$ cat config.mk
export PLATFORM = ihp-sg13g2
export DESIGN_NAME = vram_rect_fill
export DESIGN_NICKNAME = d
export VERILOG_FILES = /design/src/rtl/vram_pkg.sv /design/src/rtl/rect_scan_counter.sv /design/src/rtl/vram_rect_fill.sv
export SDC_FILE = /design/constraint.sdc
export NUM_CORES = 1
export LEC_CHECK = 0
export ABC_AREA = 1
export ABC_CLOCK_PERIOD_IN_PS = 5100
export BUFFER_PORTS_ARGS = -buffer_cell sg13g2_buf_2
export CAP_MARGIN = 20
export CORE_MARGIN = 24
export CORE_UTILIZATION = 25
export CTS_CLUSTER_DIAMETER = 150
export DETAILED_ROUTE_END_ITERATION = 7
export PLACE_DENSITY = 0.46
export SLEW_MARGIN = 5
export SYNTH_ARGS = -nofsm -noshare
export SYNTH_HDL_FRONTEND = slang
export SYNTH_SLANG_ARGS = --single-unit
$ cat constraint.sdc
create_clock -name clk -period 5.1 [get_ports clk]
set_input_delay 0.255 -clock clk [delete_from_list [all_inputs] [get_ports clk]]
set_output_delay 0.255 -clock clk [all_outputs]
set_load 0.01 [all_outputs]
$ cat src/rtl/vram_pkg.sv
// vram_pkg: shared VRAM geometry, FSM states and fill command layout for vram_rect_fill
package vram_pkg;
  localparam int VRAM_W     = 512;
  localparam int VRAM_H     = 128;
  localparam int X_BITS     = 9;
  localparam int Y_BITS     = 7;
  localparam int COLOR_BITS = 3;

  typedef enum logic [1:0] {
    S_IDLE = 2'd0,
    S_FILL = 2'd1,
    S_DONE = 2'd2
  } state_t;

  typedef struct packed {
    logic [X_BITS-1:0]     x0;
    logic [Y_BITS-1:0]     y0;
    logic [9:0]            w;
    logic [7:0]            h;
    logic [COLOR_BITS-1:0] color;
  } fill_cmd_t;
endpackage

$ cat src/rtl/rect_scan_counter.sv
// rect_scan_counter: row-major x/y offset counters with next-pixel offsets and a last-pixel flag
module rect_scan_counter (
  input  logic       clk,
  input  logic       rst_n,
  input  logic       i_start,
  input  logic       i_advance,
  input  logic [9:0] i_w,
  input  logic [7:0] i_h,
  output logic [9:0] o_x_nxt,
  output logic [7:0] o_y_nxt,
  output logic       o_last
);
  logic [9:0] r_x;
  logic [7:0] r_y;
  logic       w_eol;

  assign w_eol   = r_x == i_w - 10'd1;
  assign o_x_nxt = w_eol ? 10'd0 : r_x + 10'd1;
  assign o_y_nxt = w_eol ? r_y + 8'd1 : r_y;
  assign o_last  = w_eol && (r_y == i_h - 8'd1);

  // offsets name the pixel currently on the write port; start points them at (0,0)
  always_ff @(posedge clk or negedge rst_n) begin
    if (!rst_n) begin
      r_x <= '0;
      r_y <= '0;
    end else if (i_start) begin
      r_x <= '0;
      r_y <= '0;
    end else if (i_advance) begin
      r_x <= o_x_nxt;
      r_y <= o_y_nxt;
    end
  end
endmodule

$ cat src/rtl/vram_rect_fill.sv
// vram_rect_fill: rectangle fill engine, one VRAM pixel write per cycle in row-major order.
// Define VRAM_RECT_FILL_CLIP_EN to suppress writes outside the 512x128 surface instead of wrapping.
module vram_rect_fill
  import vram_pkg::*;
(
  input  logic                  clk,
  input  logic                  rst_n,
  input  logic                  cmd_valid,
  output logic                  cmd_ready,
  input  logic [X_BITS-1:0]     cmd_x0,
  input  logic [Y_BITS-1:0]     cmd_y0,
  input  logic [9:0]            cmd_w,
  input  logic [7:0]            cmd_h,
  input  logic [COLOR_BITS-1:0] cmd_color,
  input  logic                  abort,
  output logic [15:0]           vram_write_addr,
  output logic [15:0]           vram_write_data,
  output logic                  vram_write_en,
  output logic                  busy,
  output logic                  done
);
`ifdef VRAM_RECT_FILL_CLIP_EN
  localparam bit CLIP = 1'b1;
`else
  localparam bit CLIP = 1'b0;
`endif

  state_t    r_state;
  fill_cmd_t r_cmd;
  logic      r_ready, r_busy, r_done, r_we;
  logic [15:0] r_addr, r_data;
  logic       w_accept, w_advance, w_last, w_wr;
  logic [9:0] w_ox_nxt, w_x;
  logic [7:0] w_oy_nxt, w_y;

  assign w_accept  = cmd_valid && (r_state == S_IDLE);
  assign w_advance = (r_state == S_FILL) && !abort && !w_last;
  assign w_x       = {1'b0, r_cmd.x0} + w_ox_nxt;
  assign w_y       = {1'b0, r_cmd.y0} + w_oy_nxt;
  assign w_wr      = !(CLIP && (w_x[9] || w_y[7]));

  rect_scan_counter u_scan (
    .clk      (clk),
    .rst_n    (rst_n),
    .i_start  (w_accept),
    .i_advance(w_advance),
    .i_w      (r_cmd.w),
    .i_h      (r_cmd.h),
    .o_x_nxt  (w_ox_nxt),
    .o_y_nxt  (w_oy_nxt),
    .o_last   (w_last)
  );

  assign cmd_ready       = r_ready;
  assign busy            = r_busy;
  assign done            = r_done;
  assign vram_write_en   = r_we;
  assign vram_write_addr = r_addr;
  assign vram_write_data = r_data;

  // FSM with registered outputs; the accepting edge already presents pixel (x0,y0)
  always_ff @(posedge clk or negedge rst_n) begin
    if (!rst_n) begin
      r_state <= S_IDLE;
      r_cmd   <= '0;
      r_ready <= 1'b1;
      r_busy  <= 1'b0;
      r_done  <= 1'b0;
      r_we    <= 1'b0;
      r_addr  <= '0;
      r_data  <= '0;
    end else begin
      case (r_state)
        S_IDLE: if (cmd_valid) begin
          r_cmd   <= {cmd_x0, cmd_y0, cmd_w, cmd_h, cmd_color};
          r_ready <= 1'b0;
          r_busy  <= 1'b1;
          if (cmd_w == '0 || cmd_h == '0) begin
            r_state <= S_DONE;
            r_done  <= 1'b1;
          end else begin
            r_state <= S_FILL;
            r_we    <= 1'b1;
            r_addr  <= {cmd_y0, cmd_x0};
            r_data  <= {{(16-COLOR_BITS){1'b0}}, cmd_color};
          end
        end
        S_FILL: if (abort || w_last) begin
          r_state <= S_DONE;
          r_we    <= 1'b0;
          r_done  <= 1'b1;
        end else begin
          r_we <= w_wr;
          if (w_wr) begin
            r_addr <= {w_y[6:0], w_x[8:0]};
            r_data <= {{(16-COLOR_BITS){1'b0}}, r_cmd.color};
          end
        end
        S_DONE: begin
          r_state <= S_IDLE;
          r_done  <= 1'b0;
          r_busy  <= 1'b0;
          r_ready <= 1'b1;
        end
        default: r_state <= S_IDLE;
      endcase
    end
  end
endmodule

Word level (Yosys, flattened, before mapping)
Cells that the tools add are included.
{"block": "word_totals", "ff_bits": 93, "inputBits": 41, "output_inout_bits": 36, "elab_cells": 80}
{"block": "classes", "add_sub_neg": 6, "n_eq_ne": 9, "n_mux": 30, "reduce_logical": 21}
{"operator": "$mux 16", "count": 6}
{"operator": "$pmux 16 s2", "count": 2}
{"operator": "$mux 10", "count": 3}
{"operator": "$mux 8", "count": 3}
{"operator": "$add 10x1->10 const B", "count": 1}
{"operator": "$eq 10x10->1", "count": 1}
{"operator": "$logic_not 10->1", "count": 1}
{"operator": "$sub 10x1->10 const B", "count": 1}
{"operator": "$add 9x9->9", "count": 1}
{"operator": "$add 8x1->8 const B", "count": 1}
{"operator": "$eq 8x8->1", "count": 1}
{"operator": "$logic_not 8->1", "count": 1}
{"operator": "$mux 1", "count": 8}
{"operator": "$reduce_and 4->1", "count": 2}
{"operator": "$sub 8x1->8 const B", "count": 1}
{"operator": "$add 7x7->7", "count": 1}
{"operator": "$mux 2", "count": 3}
{"operator": "$ne 2x2->1 const B", "count": 3}
{"operator": "$pmux 1 s2", "count": 3}
{"operator": "$reduce_and 2->1", "count": 3}
{"operator": "$reduce_bool 2->1", "count": 3}
{"operator": "$logic_and 1x1->1", "count": 4}
{"operator": "$ne 2x1->1 const B", "count": 2}
{"operator": "$pmux 2 s2", "count": 1}
{"operator": "8 further kinds", "count": 10}

Depth between registers and ports, before layout
Gate-level depths: netlist of run 1.
{"block": "logic_depth", "depth_word": 7, "mapped_depth": 33}

Modules after synthesis
Synthesis of run 1 repeated with hierarchy kept, for this count alone.
{"block": "unflattened", "hier_cells": 542, "hier_area_um2": 8238.9}
{"mod": "vram_rect_fill", "n_inst": 1, "cells_each": 320, "area_per_inst_um2": 5597.2, "seq_area_each_um2": 3037.3}
{"mod": "rect_scan_counter", "n_inst": 1, "cells_each": 222, "area_per_inst_um2": 2641.8, "seq_area_each_um2": 881.8}

Least setup slack after synthesis of run 1
Ideal clock, no wire load.
{"block": "synth_path", "kind": "flip-flop to flip-flop", "start": "register r_cmd[12] (netlist bit)", "end": "register r_addr[15] (netlist: vram_write_addr[15])", "setup_time_ps": 122, "arrival_ps": 1999, "t_required_ps": 4978, "setup_slack_ps": 2979, "path_stages_with_launch": 27, "path_buffers": 1, "period_less_slack_ps": 2121, "path_cell_list": "dfrbpq_1 -> nor2_2 -> nand3_1 -> nor2_2 -> nand3_1 -> nand2_1 -> nand2_1 -> xnor2_1 -> nor2_2 -> nand2_2 -> buf_8 -> inv_16 -> nand3_1 -> nand2b_1 -> nand2_2 -> xnor2_1 -> nand2_2 -> nand2_2 -> nand2_2 -> nand2_2 -> nand2_2 -> nand2_2 -> nand2_2 -> nand3_1 -> nand2_2 -> o21ai_1 -> nand2_1"}
{"block": "synth_via", "elab_chain_len": 6}
{"item": "from (decl)", "line": "vram_rect_fill.sv:29", "text": "fill_cmd_t r_cmd;"}
{"item": "from (signal assigned)", "line": "vram_rect_fill.sv:75", "text": "r_cmd <= {cmd_x0, cmd_y0, cmd_w, cmd_h, cmd_color};"}
{"item": "$sub 10x1->10 (*)", "line": "rect_scan_counter.sv:17", "text": "assign w_eol = r_x == i_w - 10'd1;"}
{"item": "$eq 10x10->1 (*)", "line": "rect_scan_counter.sv:17"}
{"item": "$mux 8 / $logic_and 1x1->1 (equally long branches)", "line": "rect_scan_counter.sv:19, rect_scan_counter.sv:20"}
{"item": "$add 7x7->7 / $logic_or 1x1->1 (equally long branches)", "line": "vram_rect_fill.sv:39, vram_rect_fill.sv:88"}
{"item": "$mux 16 / $ne 2x2->1 (equally long branches)"}
{"item": "$pmux 16 s2 / $reduce_and 4->1 (equally long branches)"}
{"item": "to (signal assigned)", "line": "vram_rect_fill.sv:84", "text": "r_addr <= {cmd_y0, cmd_x0};"}
{"item": "to (signal assigned)", "line": "vram_rect_fill.sv:95", "text": "r_addr <= {w_y[6:0], w_x[8:0]};"}
{"item": "to (decl)", "line": "vram_rect_fill.sv:31", "text": "logic [15:0] r_addr, r_data;"}
Mark *: on every way between the ends. The rest lies on a longest branch, timed or not. The select of a mux whose other input is x is not followed.
A chain may end at the register's enable or synchronous reset.

Worst setup path after layout of run 1
{"block": "layout_path", "start": "register r_cmd[12] (netlist bit)", "end": "register r_addr[4] (netlist: vram_write_addr[4])"}
{"block": "layout_via", "elab_chain_len": 6}
{"item": "$sub 10x1->10 (*)", "line": "rect_scan_counter.sv:17"}
{"item": "$eq 10x10->1 (*)", "line": "rect_scan_counter.sv:17"}
{"item": "$mux 10 / $logic_and 1x1->1 (equally long branches)", "line": "rect_scan_counter.sv:18, rect_scan_counter.sv:20"}
{"item": "$add 9x9->9 / $logic_or 1x1->1 (equally long branches)", "line": "vram_rect_fill.sv:38, vram_rect_fill.sv:88"}
{"item": "$mux 16 / $ne 2x2->1 (equally long branches)"}
{"item": "$pmux 16 s2 / $reduce_and 4->1 (equally long branches)"}
Marked as above.

==> results of run 1 <==
==> logic make-up after synthesis <==
| logic type | count (synthesis) |
|---|---|
| buffers and inverters | 120 |
| muxes | 5 |
| and+or+nand+nor | 235 |
| AOI/OAI and AO/OA | 110 |
| DFF | 80 |
| other | 1 |
| xor gates and xnor gates | 47 |
==> routing by layer <==
layer   vias up  GRT usage  routed length [um]  part of all wire
Metal1     2141          -                   -                 -
Metal2     1724      0.109                9840              0.56
Metal3       19     0.0739                7660              0.44
Metal4        0          0                  94            0.0053
Metal5        -          0                   0                 0
==> synth_stat cells (2+ instances only) <==
cell type / count
nor2_1: 36
and2_1: 2
nand2_2: 23
nor2_2: 6
dfrbpq_1: 80
nand3_1: 25
buf_1: 33
nand2_1: 106
a21o_1: 2
xor2_1: 19
nor2b_1: 5
nand4_1: 9
or2_1: 2
a21oi_1: 35
xnor2_1: 28
mux2_1: 5
nor3_1: 10
nand2b_1: 7
o21ai_1: 67
inv_1: 85
nor4_1: 3
a22oi_1: 6
==> worst paths after layout <==
| kind | endpoint | slack (ps) | start |
|---|---|---|---|
| max in group asynchronous | vram_write_addr[14] | 3950 | rst_n |
| setup / recovery | vram_write_addr[4] | 2370 | r_cmd[12] |
| setup reg to reg | vram_write_addr[4] | 2370 | r_cmd[12] |
| hold reg to reg | r_cmd[1] | 290 | r_cmd[1] |
| min in group asynchronous | r_cmd[33] | 210 | rst_n |
| hold / removal | r_cmd[16] | 140 | cmd_w[5] |
==> placed cells by master (no fill, tap or decap) <==
cell type / instances
a21o_1: 2
a21oi_1: 35
a22oi_1: 6
and2_1: 2
buf_1: 40
buf_16: 16
buf_2: 63
buf_8: 1
dfrbpq_1: 80
inv_1: 85
inv_16: 1
mux2_1: 5
nand2_1: 106
nand2_2: 23
nand2b_1: 7
nand3_1: 25
nand3b_1: 1
nand4_1: 9
nor2_1: 36
nor2_2: 6
nor2b_1: 5
nor3_1: 10
nor4_1: 3
o21ai_1: 67
or2_1: 2
tielo: 13
xnor2_1: 28
xor2_1: 19
==> flip-flops by register name, summed over array words and instances, names as in the netlist, 2 cells and up <==
| register | count |
|---|---|
| r_cmd | 37 |
| vram_write_addr | 16 |
| u_scan.r_x | 10 |
| u_scan.r_y | 8 |
| vram_write_data | 3 |
| r_state | 2 |
==> area by class of cell <==
| class | instances | area (sq um) |
|---|---|---|
| inverter | 86 | 497 |
| clock buffer | 17 | 749 |
| fill | 2247 | 22700 |
| multi-input combinational | 397 | 3740 |
| tie | 13 | 94.3 |
| sequential | 80 | 3920 |
| timing repair buffer | 103 | 862 |
==> power breakdown <==
part           switching, mW  total, mW  internal [mW]
clock                  0.205      0.676          0.469
sequential             0.109       1.30           1.19
combinational          0.450      0.768          0.318
total                  0.765       2.75           1.98
==> per-stage QoR <==
step	cells	area (sq um)	hold WS [ps]	worst slack [ps]
3_3_place_gp	679	9110	280	2410
3_5_place_dp	679	9110	282	2330
4_1_cts	696	9860	116	2310
6_report	696	9860	139	2370
5_1_grt	696	9860	134	2010
2_1_floorplan	610	8510	268	2980
==> worst register-to-register path, delay by kind of cell, from the launching register on <==
family	cells	stage delay, ps
AOI/OAI and AO/OA	3	180
buffers and inverters	5	770
DFF	1	220
xor gates and xnor gates	1	110
and+or+nand+nor	12	1340
==> run_results.csv, run 1 <==
group,metric,value,unit
run_status,status,"finished with violations",
run_status,violations,"fanout limit",
worst_setup_path,crit_buf_inv,5,
route,wirelength,17600,um
worst_setup_path,cp_common_cell,"nand2_1",
synthesis,yosysWarnings,1,
floorplanning,die_y,232,um
synthesis,ys_top_cells_by_area,"dfrbpq_1 47%, nand2_1 9.1%, o21ai_1 7.2%, inv_1 5.5%, xnor2_1 4.8%",
floorplanning,taps,0,
worst_setup_path,cp_slowest_stage_delay,240,ps
sta,worst_pin_slew,311,ps
clock_network,cts_resized,0,
pwr,power,2.75,mW
synthesis,syn_inst,598,
worst_setup_path,crit_chain,"nor2_2 > nand3_1 > nor2_2 > nand3_1 > nand2_1 > nand2_1 > xnor2_1 > nor2_2 > nand2_2 > buf_1 > inv_16 > nand4_1 > nor2b_1 > nand2_1 > nand2_1 > inv_1 > buf_1 > buf_1 > a21oi_1 > o21ai_1 > o21ai_1",
synthesis,yosys.area.top_type_share,0.465,
pwr,power_density,279,mW/mm^2
pwr,p_leak,1460,nW
cells_and_area,fin_util,0.303,
synthesis,yosysSeqAreaShare,0.465,
sta,max_freq,366,MHz
min_path,hold_class,"in -> reg",
worst_setup_path,arrival,2910,ps
route,antenna_left,0,
clock_network,cts_buffer_depth,2,
synthesis,ys_types,26,
grt,grt_pass1_vias,4169,
worst_setup_path,cp_slowest_cell,"buf_1",
floorplanning,die-area,0.0536,sq mm
sta,post-route-period-util,0.535,
grt,grt.total_usage,0.0449,
cells_and_area,drive_above_1_share,0.158,
synthesis,synth-simple-area-share,0.232,
sta,drv_fanout,1,
cells_and_area,antenna_cells,0,
route,via_per_inst,5.58,
clock_network,postCtsHoldBufs,0,
synthesis,synth_ff_type,"dfrbpq_1",
clock_network,cts.sinks,80,
floorplanning,core_area,0.0326,sq mm
synthesis,synth-seq-cells,80,
run,cap_viol_max_count,0,
floorplanning,row_count,47,
worst_setup_path,critPathKind,"reg -> reg",
cells_and_area,nets,739,
synthesis,syn_avg_cell_area,14.1,sq um
grt,gr-total-overflow,0,
placement,post-dp-hpwl,14400,um
synthesis,syn_area,0.00843,sq mm
synthesis,synth-xor-area-share,0.0809,
worst_setup_path,end_kind,"register",
sta,maxSlewViolCount,0,
route,via_count,3884,
worst_setup_path,path_max_fanout,8,
worst_setup_path,cp.required,5280,ps
route,drt-pass1-iter-count,4,
clock_network,htree_levels,4,
synthesis,synth_mux_area_frac,0.0108,
sta,setup-violations-final,0,
floorplanning,initial_core_util,0.259,
clock_network,cts_setup_buffers,0,
worst_setup_path,crit_family,"simple AND/OR/NAND/NOR gates",
route,drt-wirelength-per-cell,25.3,um
worst_setup_path,startpoint_type,"register",
min_path,worstHoldPathCells,3,
placement,io_buffers,63,
sta,finClkSkew,9.09,ps
grt,grt_max_degree,17,
grt,antenna_found_initial,0,
synthesis,synth_comb_area_leader,"simple AND/OR/NAND/NOR gates",
floorplanning,chipWidth,232,um
synthesis,synth_top_area_cell,"dfrbpq_1",
worst_setup_path,crit_cells,21,
cells_and_area,area_growth,17.0,%
pwr,peakVddDrop,0.00336,V
sta,fin_crit,2730,ps
clock_network,cts_made_buffers,17,
placement,gp_congestion,0.509,
grt,grt_pass1_wl,27500,um
sta,tns,0,ps
sta,slew_headroom,0.876,
sta,rsz0062_at_grt,"no",
clock_network,root_buffer,"buf_8",
clock_network,clkTransAtPathRegs,30,ps
worst_setup_path,worstRegToRegCells,21,
route,drt_iter0_markers,141,
floorplanning,ios,77,
clock_network,cts_tree,"built",
route,post-route-drc-count,0,
synthesis,synth-compound-area-share,0.121,
sta,hold_violations,0,
clock_network,clock_latency,300,ps
Power figures use the tool's default switching activity.
==> run 2: changes to the inputs <==
--- a/config.mk
+++ b/config.mk
@@ -6,7 +6,7 @@
 export NUM_CORES = 1
 export LEC_CHECK = 0
 export ABC_AREA = 1
-export ABC_CLOCK_PERIOD_IN_PS = 5100
+export ABC_CLOCK_PERIOD_IN_PS = 2600
 export BUFFER_PORTS_ARGS = -buffer_cell sg13g2_buf_2
 export CAP_MARGIN = 20
 export CORE_MARGIN = 24
==> constraint.sdc (replaced) <==
create_clock -name clk -period 2.6 [get_ports clk]
set_input_delay 0.13 -clock clk [delete_from_list [all_inputs] [get_ports clk]]
set_output_delay 0.13 -clock clk [all_outputs]
set_load 0.01 [all_outputs]
==> run_results.csv, run 2 (synthesis results as in run 1) <==
group,metric,value,unit
pwr,p_leak,1450,nW
cells_and_area,final_cell_mix,"105 x nand2_1, 85 x inv_1, 79 x dfrbpq_1",
clock_network,clock_latency,300,ps
floorplanning,die-area,0.0536,sq mm
route,drt_iter0_markers,130,
route,metal3_length,7880,um
floorplanning,chipWidth,232,um
worst_setup_path,cp_common_cell,"nand2_2",
pwr,power_density,541,mW/mm^2
grt,grt_max_degree,17,
grt,grt.total_usage,0.0451,
worst_setup_path,worstReg2RegStart,"r_cmd[11]",
worst_setup_path,cp_slowest_cell,"dfrbpq_1",
sta,setup-violations-final,0,
sta,tns,0,ps
pwr,seq_power_share,0.472,
pwr,sw_frac_of_total,0.278,
route,routed-wl-metal4,167,um
route,drt-pass1-iter-count,4,
sta,max_freq,424,MHz
sta,post-route-period-util,0.907,
cells_and_area,drive_above_1_share,0.162,
floorplanning,taps,0,
worst_setup_path,arrival,2540,ps
cells_and_area,area_growth,19.1,%
route,wirelength,17500,um
sta,worst_pin_slew,286,ps
placement,dpl_cell_area,0.00918,sq mm
worst_setup_path,critPathKind,"reg -> reg",
floorplanning,ios,77,
grt,grt_pass1_vias,4170,
cells_and_area,fin_cells,711,
grt,antenna_found_initial,0,
min_path,hold_class,"in -> reg",
route,highest_layer,"Metal4",
clock_network,cts.sinks,80,
worst_setup_path,r2r-end,"vram_write_addr[15]",
pwr,power_switching,1.51,mW
route,via_count,3915,
pwr,p_int,3.92,mW
sta,fin_crit,2360,ps
floorplanning,initial_core_util,0.259,
run_status,status,"finished with violations",
floorplanning,die_y,232,um
route,drt-wirelength-per-cell,24.7,um
pwr,power,5.43,mW
floorplanning,row_count,47,
clock_network,root_buffer,"buf_8",
grt,gr-total-overflow,0,
grt,grt_pass1_wl,27600,um
route,post-route-drc-count,0,
worst_setup_path,cp_slowest_stage_delay,200,ps
sta,finClkSkew,3.06,ps
placement,io_buffers,63,
worst_setup_path,startpoint,"r_cmd[11]",
worst_setup_path,worstRegToRegCells,26,
floorplanning,core_area,0.0326,sq mm
cells_and_area,fin_util,0.308,
route,antenna_left,0,
pwr,peakVddDrop,0.0119,V
run,cap_viol_max_count,0,
placement,gp_congestion,0.503,
run_status,violations,"fanout limit",
worst_setup_path,end_kind,"register",
worst_setup_path,reg2reg_slack,240,ps
placement,post-dp-hpwl,14600,um
cells_and_area,largest_register_ffs,37,
clock_network,cts_buffer_depth,2,
worst_setup_path,path_max_fanout,7,
clock_network,clkTransAtPathRegs,30,ps
worst_setup_path,cp.required,2780,ps
min_path,min_from,"cmd_y0[2]",
worst_setup_path,endpoint,"vram_write_addr[15]",
clock_network,htree_levels,4,
sta,rsz0062_at_grt,"no",
cells_and_area,top_register,"r_cmd",
clock_network,cts_tree,"built",
sta,hold_violations,0,
sta,maxSlewViolCount,0,
route,wl_metal2,9480,um
route,via_per_inst,5.51,
clock_network,cts_made_buffers,17,
pwr,comb_power_share,0.285,
worst_setup_path,startpoint_type,"register",
placement,placedCellCount,686,
pwr,pwr-share-clk,0.243,
cells_and_area,final_common_cell,"nand2_1",
sta,drv_fanout,1,
sta,slew_headroom,0.886,
cells_and_area,fin_area,0.0100,sq mm
cells_and_area,nets,754,
cells_and_area,antenna_cells,0,
[run 2: changes by cell type in the layout (fill, tap and decap cells not counted)]
cell	previous run	this run
nand2_2	23	24
buf_2	63	64
dfrbpq_1	80	79
dfrbpq_2	0	1
nand2_1	106	105
dlygate4sd3_1	0	3
buf_1	40	49
buf_8	1	3
[run 2: worst max-delay path: cells and delay by family (launching register included)]
family	cells	cell delay (ps)
and+or+nand+nor	21	1570
xor gates and xnor gates	2	250
DFF	1	200
buffers and inverters	2	130
AOI/OAI and AO/OA	1	80
[run 2: how the worst min path moves through the flow]
stage,endpoint,slack [ps],cells past startpoint
floorplan,busy,230,0
global placement,r_cmd[0],280,2
detailed placement,r_cmd[1],280,2
CTS,r_cmd[11],1,3
global route,r_cmd[31],2,2
finish,r_cmd[23],20,3
[run 2: power by group through the flow]
stage / Clock [mW] / Combinational (mW) / Sequential (mW)
CTS: 1.34 / 1.57 / 2.57
floorplan: 0 / 1.04 / 2.55
finish: 1.32 / 1.55 / 2.56
detailed placement: 0 / 1.56 / 2.58
global placement: 0 / 1.54 / 2.58
global route: 1.39 / 1.76 / 2.61
[run 2: area by class of cell]
type / count / area [sq um]
tie cells: 13 / 94.3
clock buffers: 17 / 749
repair buffers: 118 / 1030
flip-flops and latches: 80 / 3920
inverters: 86 / 497
multi-input cells: 397 / 3740
fillers: 2243 / 22500
[run 2: repair_timing]
| item | in CTS | in global routing |
|---|---|---|
| hold buffers | 2 | 1 |
| hold endpoints to repair | 2 | 1 |
| setup buffers | 0 | 5 |
| resized for setup | 0 | 2 |
| endpoints found under the setup margin | 0 | 11 |
[run 2: layer usage]
metal	GRT usage	vias up
Metal5	0	-
Metal4	0	0
Metal3	0.0756	33
Metal2	0.108	1695
Metal1	-	2187
[run 2: per-stage QoR]
stage,hold WS (ps),worst slack (ps)
CTS,1.23,54.9
detailed placement,284,78.1
global placement,280,154
floorplan,227,479
finish,20.5,242
global route,1.62,10.6
==> run 3: changes to the inputs <==
--- a/config.mk
+++ b/config.mk
@@ -13,6 +13,7 @@
 export CORE_UTILIZATION = 25
 export CTS_CLUSTER_DIAMETER = 150
 export DETAILED_ROUTE_END_ITERATION = 7
+export MAX_ROUTING_LAYER = Metal4
 export PLACE_DENSITY = 0.46
 export SLEW_MARGIN = 5
 export SYNTH_ARGS = -nofsm -noshare
==> run_results.csv, run 3 (synthesis results as in run 1) <==
group,metric,value,unit
worst_setup_path,path_max_fanout,7,
placement,post-dp-hpwl,14600,um
floorplanning,taps,0,
pwr,power,5.43,mW
worst_setup_path,startpoint_type,"register",
floorplanning,chipWidth,232,um
worst_setup_path,cp_common_cell,"nand2_2",
route,via_per_inst,5.46,
cells_and_area,nets,754,
route,wirelength,17600,um
worst_setup_path,cp_slowest_cell,"dfrbpq_1",
route,drt_iter0_markers,134,
grt,grt_pass1_vias,4216,
worst_setup_path,arrival,2520,ps
worst_setup_path,worstReg2RegStart,"r_cmd[11]",
cells_and_area,antenna_cells,0,
route,via_count,3883,
pwr,peakVddDrop,0.0119,V
worst_setup_path,startpoint,"r_cmd[11]",
sta,maxSlewViolCount,0,
cells_and_area,area_growth,19.1,%
cells_and_area,final_common_cell,"nand2_1",
floorplanning,die_y,232,um
sta,fin_crit,2340,ps
clock_network,cts_buffer_depth,2,
worst_setup_path,cp_slowest_stage_delay,200,ps
pwr,power_density,541,mW/mm^2
grt,gr-total-overflow,0,
sta,drv_fanout,1,
floorplanning,initial_core_util,0.259,
sta,finClkSkew,2.76,ps
cells_and_area,fin_util,0.308,
floorplanning,core_area,0.0326,sq mm
cells_and_area,top_register,"r_cmd",
clock_network,clock_latency,300,ps
route,post-route-drc-count,0,
cells_and_area,final_cell_mix,"105 x nand2_1, 85 x inv_1, 79 x dfrbpq_1",
route,drt-pass1-iter-count,4,
sta,hold_violations,0,
sta,setup-violations-final,0,
sta,slew_headroom,0.886,
grt,grt.total_usage,0.0625,
run_status,status,"finished with violations",
sta,worst_pin_slew,285,ps
worst_setup_path,end_kind,"register",
worst_setup_path,reg2reg_slack,260,ps
clock_network,root_buffer,"buf_8",
worst_setup_path,critPathKind,"reg -> reg",
floorplanning,ios,77,
sta,max_freq,427,MHz
clock_network,htree_levels,4,
route,drt-wirelength-per-cell,24.7,um
min_path,worstHoldPathCells,3,
min_path,hold_class,"in -> reg",
cells_and_area,fin_area,0.0100,sq mm
worst_setup_path,endpoint,"vram_write_addr[15]",
floorplanning,row_count,47,
floorplanning,die-area,0.0536,sq mm
sta,hold_ws,20.7,ps
worst_setup_path,r2r-end,"vram_write_addr[15]",
run,cap_viol_max_count,0,
grt,antenna_found_initial,0,
sta,rsz0062_at_grt,"no",
clock_network,clkTransAtPathRegs,30,ps
cells_and_area,largest_register_ffs,37,
clock_network,cts.sinks,80,
clock_network,cts_tree,"built",
grt,grt_max_degree,17,
placement,io_buffers,63,
sta,post-route-period-util,0.901,
run_status,violations,"fanout limit",
clock_network,cts_made_buffers,17,
sta,tns,0,ps
worst_setup_path,worstRegToRegCells,26,
pwr,p_leak,1450,nW
worst_setup_path,cp.required,2780,ps
grt,grt_pass1_wl,27600,um
route,antenna_left,0,
cells_and_area,drive_above_1_share,0.162,
placement,gp_congestion,0.620,
placement,dpl_cell_area,0.00918,sq mm
==> run 3: what timing repair did <==
action,in CTS,in global routing
hold endpoints to repair,2,1
setup buffers,0,5
resized for setup,0,2
endpoints found under the setup margin,0,10
hold buffers,2,1
==> run 3: stage by stage <==
stage / setup WS [ps] / instances
2_1_floorplan: 479 / 610
5_1_grt: 13.3 / 711
3_3_place_gp: 154 / 685
6_report: 258 / 711
3_5_place_dp: 78.1 / 686
4_1_cts: 54.9 / 705
==> run 3: power by group <==
group          internal, mW  switching, mW  total (mW)
Combinational         0.657          0.887        1.54
Clock                 0.920          0.400        1.32
Sequential             2.34          0.222        2.56
Total                  3.92           1.51        5.43
==> run 3: critical path, delay by kind of cell (launching register included) <==
| kind | cells | cell delay [ps] |
|---|---|---|
| flops | 1 | 200 |
| xor+xnor | 2 | 250 |
| simple gates | 21 | 1570 |
| buf+inv | 2 | 130 |
| compound gates | 1 | 80 |
==> run 3: worst min path at each step <==
stage	from	endpoint	slack (ps)
after floorplan	rst_n	busy	230
after global placement	r_cmd[0]	r_cmd[0]	280
after detailed placement	r_cmd[1]	r_cmd[1]	280
after CTS	cmd_w[0]	r_cmd[11]	1
after global routing	cmd_y0[2]	r_cmd[23]	4
final	cmd_y0[2]	r_cmd[23]	20
==> run 3: final cells by class <==
class / count / area [sq um]
clock buffer: 17 / 749
fill: 2243 / 22500
inverter: 86 / 497
multi-input combinational: 397 / 3740
sequential: 80 / 3920
tie: 13 / 94.3
timing repair buffer: 118 / 1030
==> run 3: per-layer routing <==
| layer | vias up | share of wire | wire, um | track usage |
|---|---|---|---|---|
| Metal5 | - | 0 | 0 | - |
| Metal1 | 2188 | - | - | - |
| Metal4 | 0 | 0.0037 | 65 | 0 |
| Metal3 | 14 | 0.45 | 7880 | 0.0757 |
| Metal2 | 1681 | 0.55 | 9630 | 0.108 |
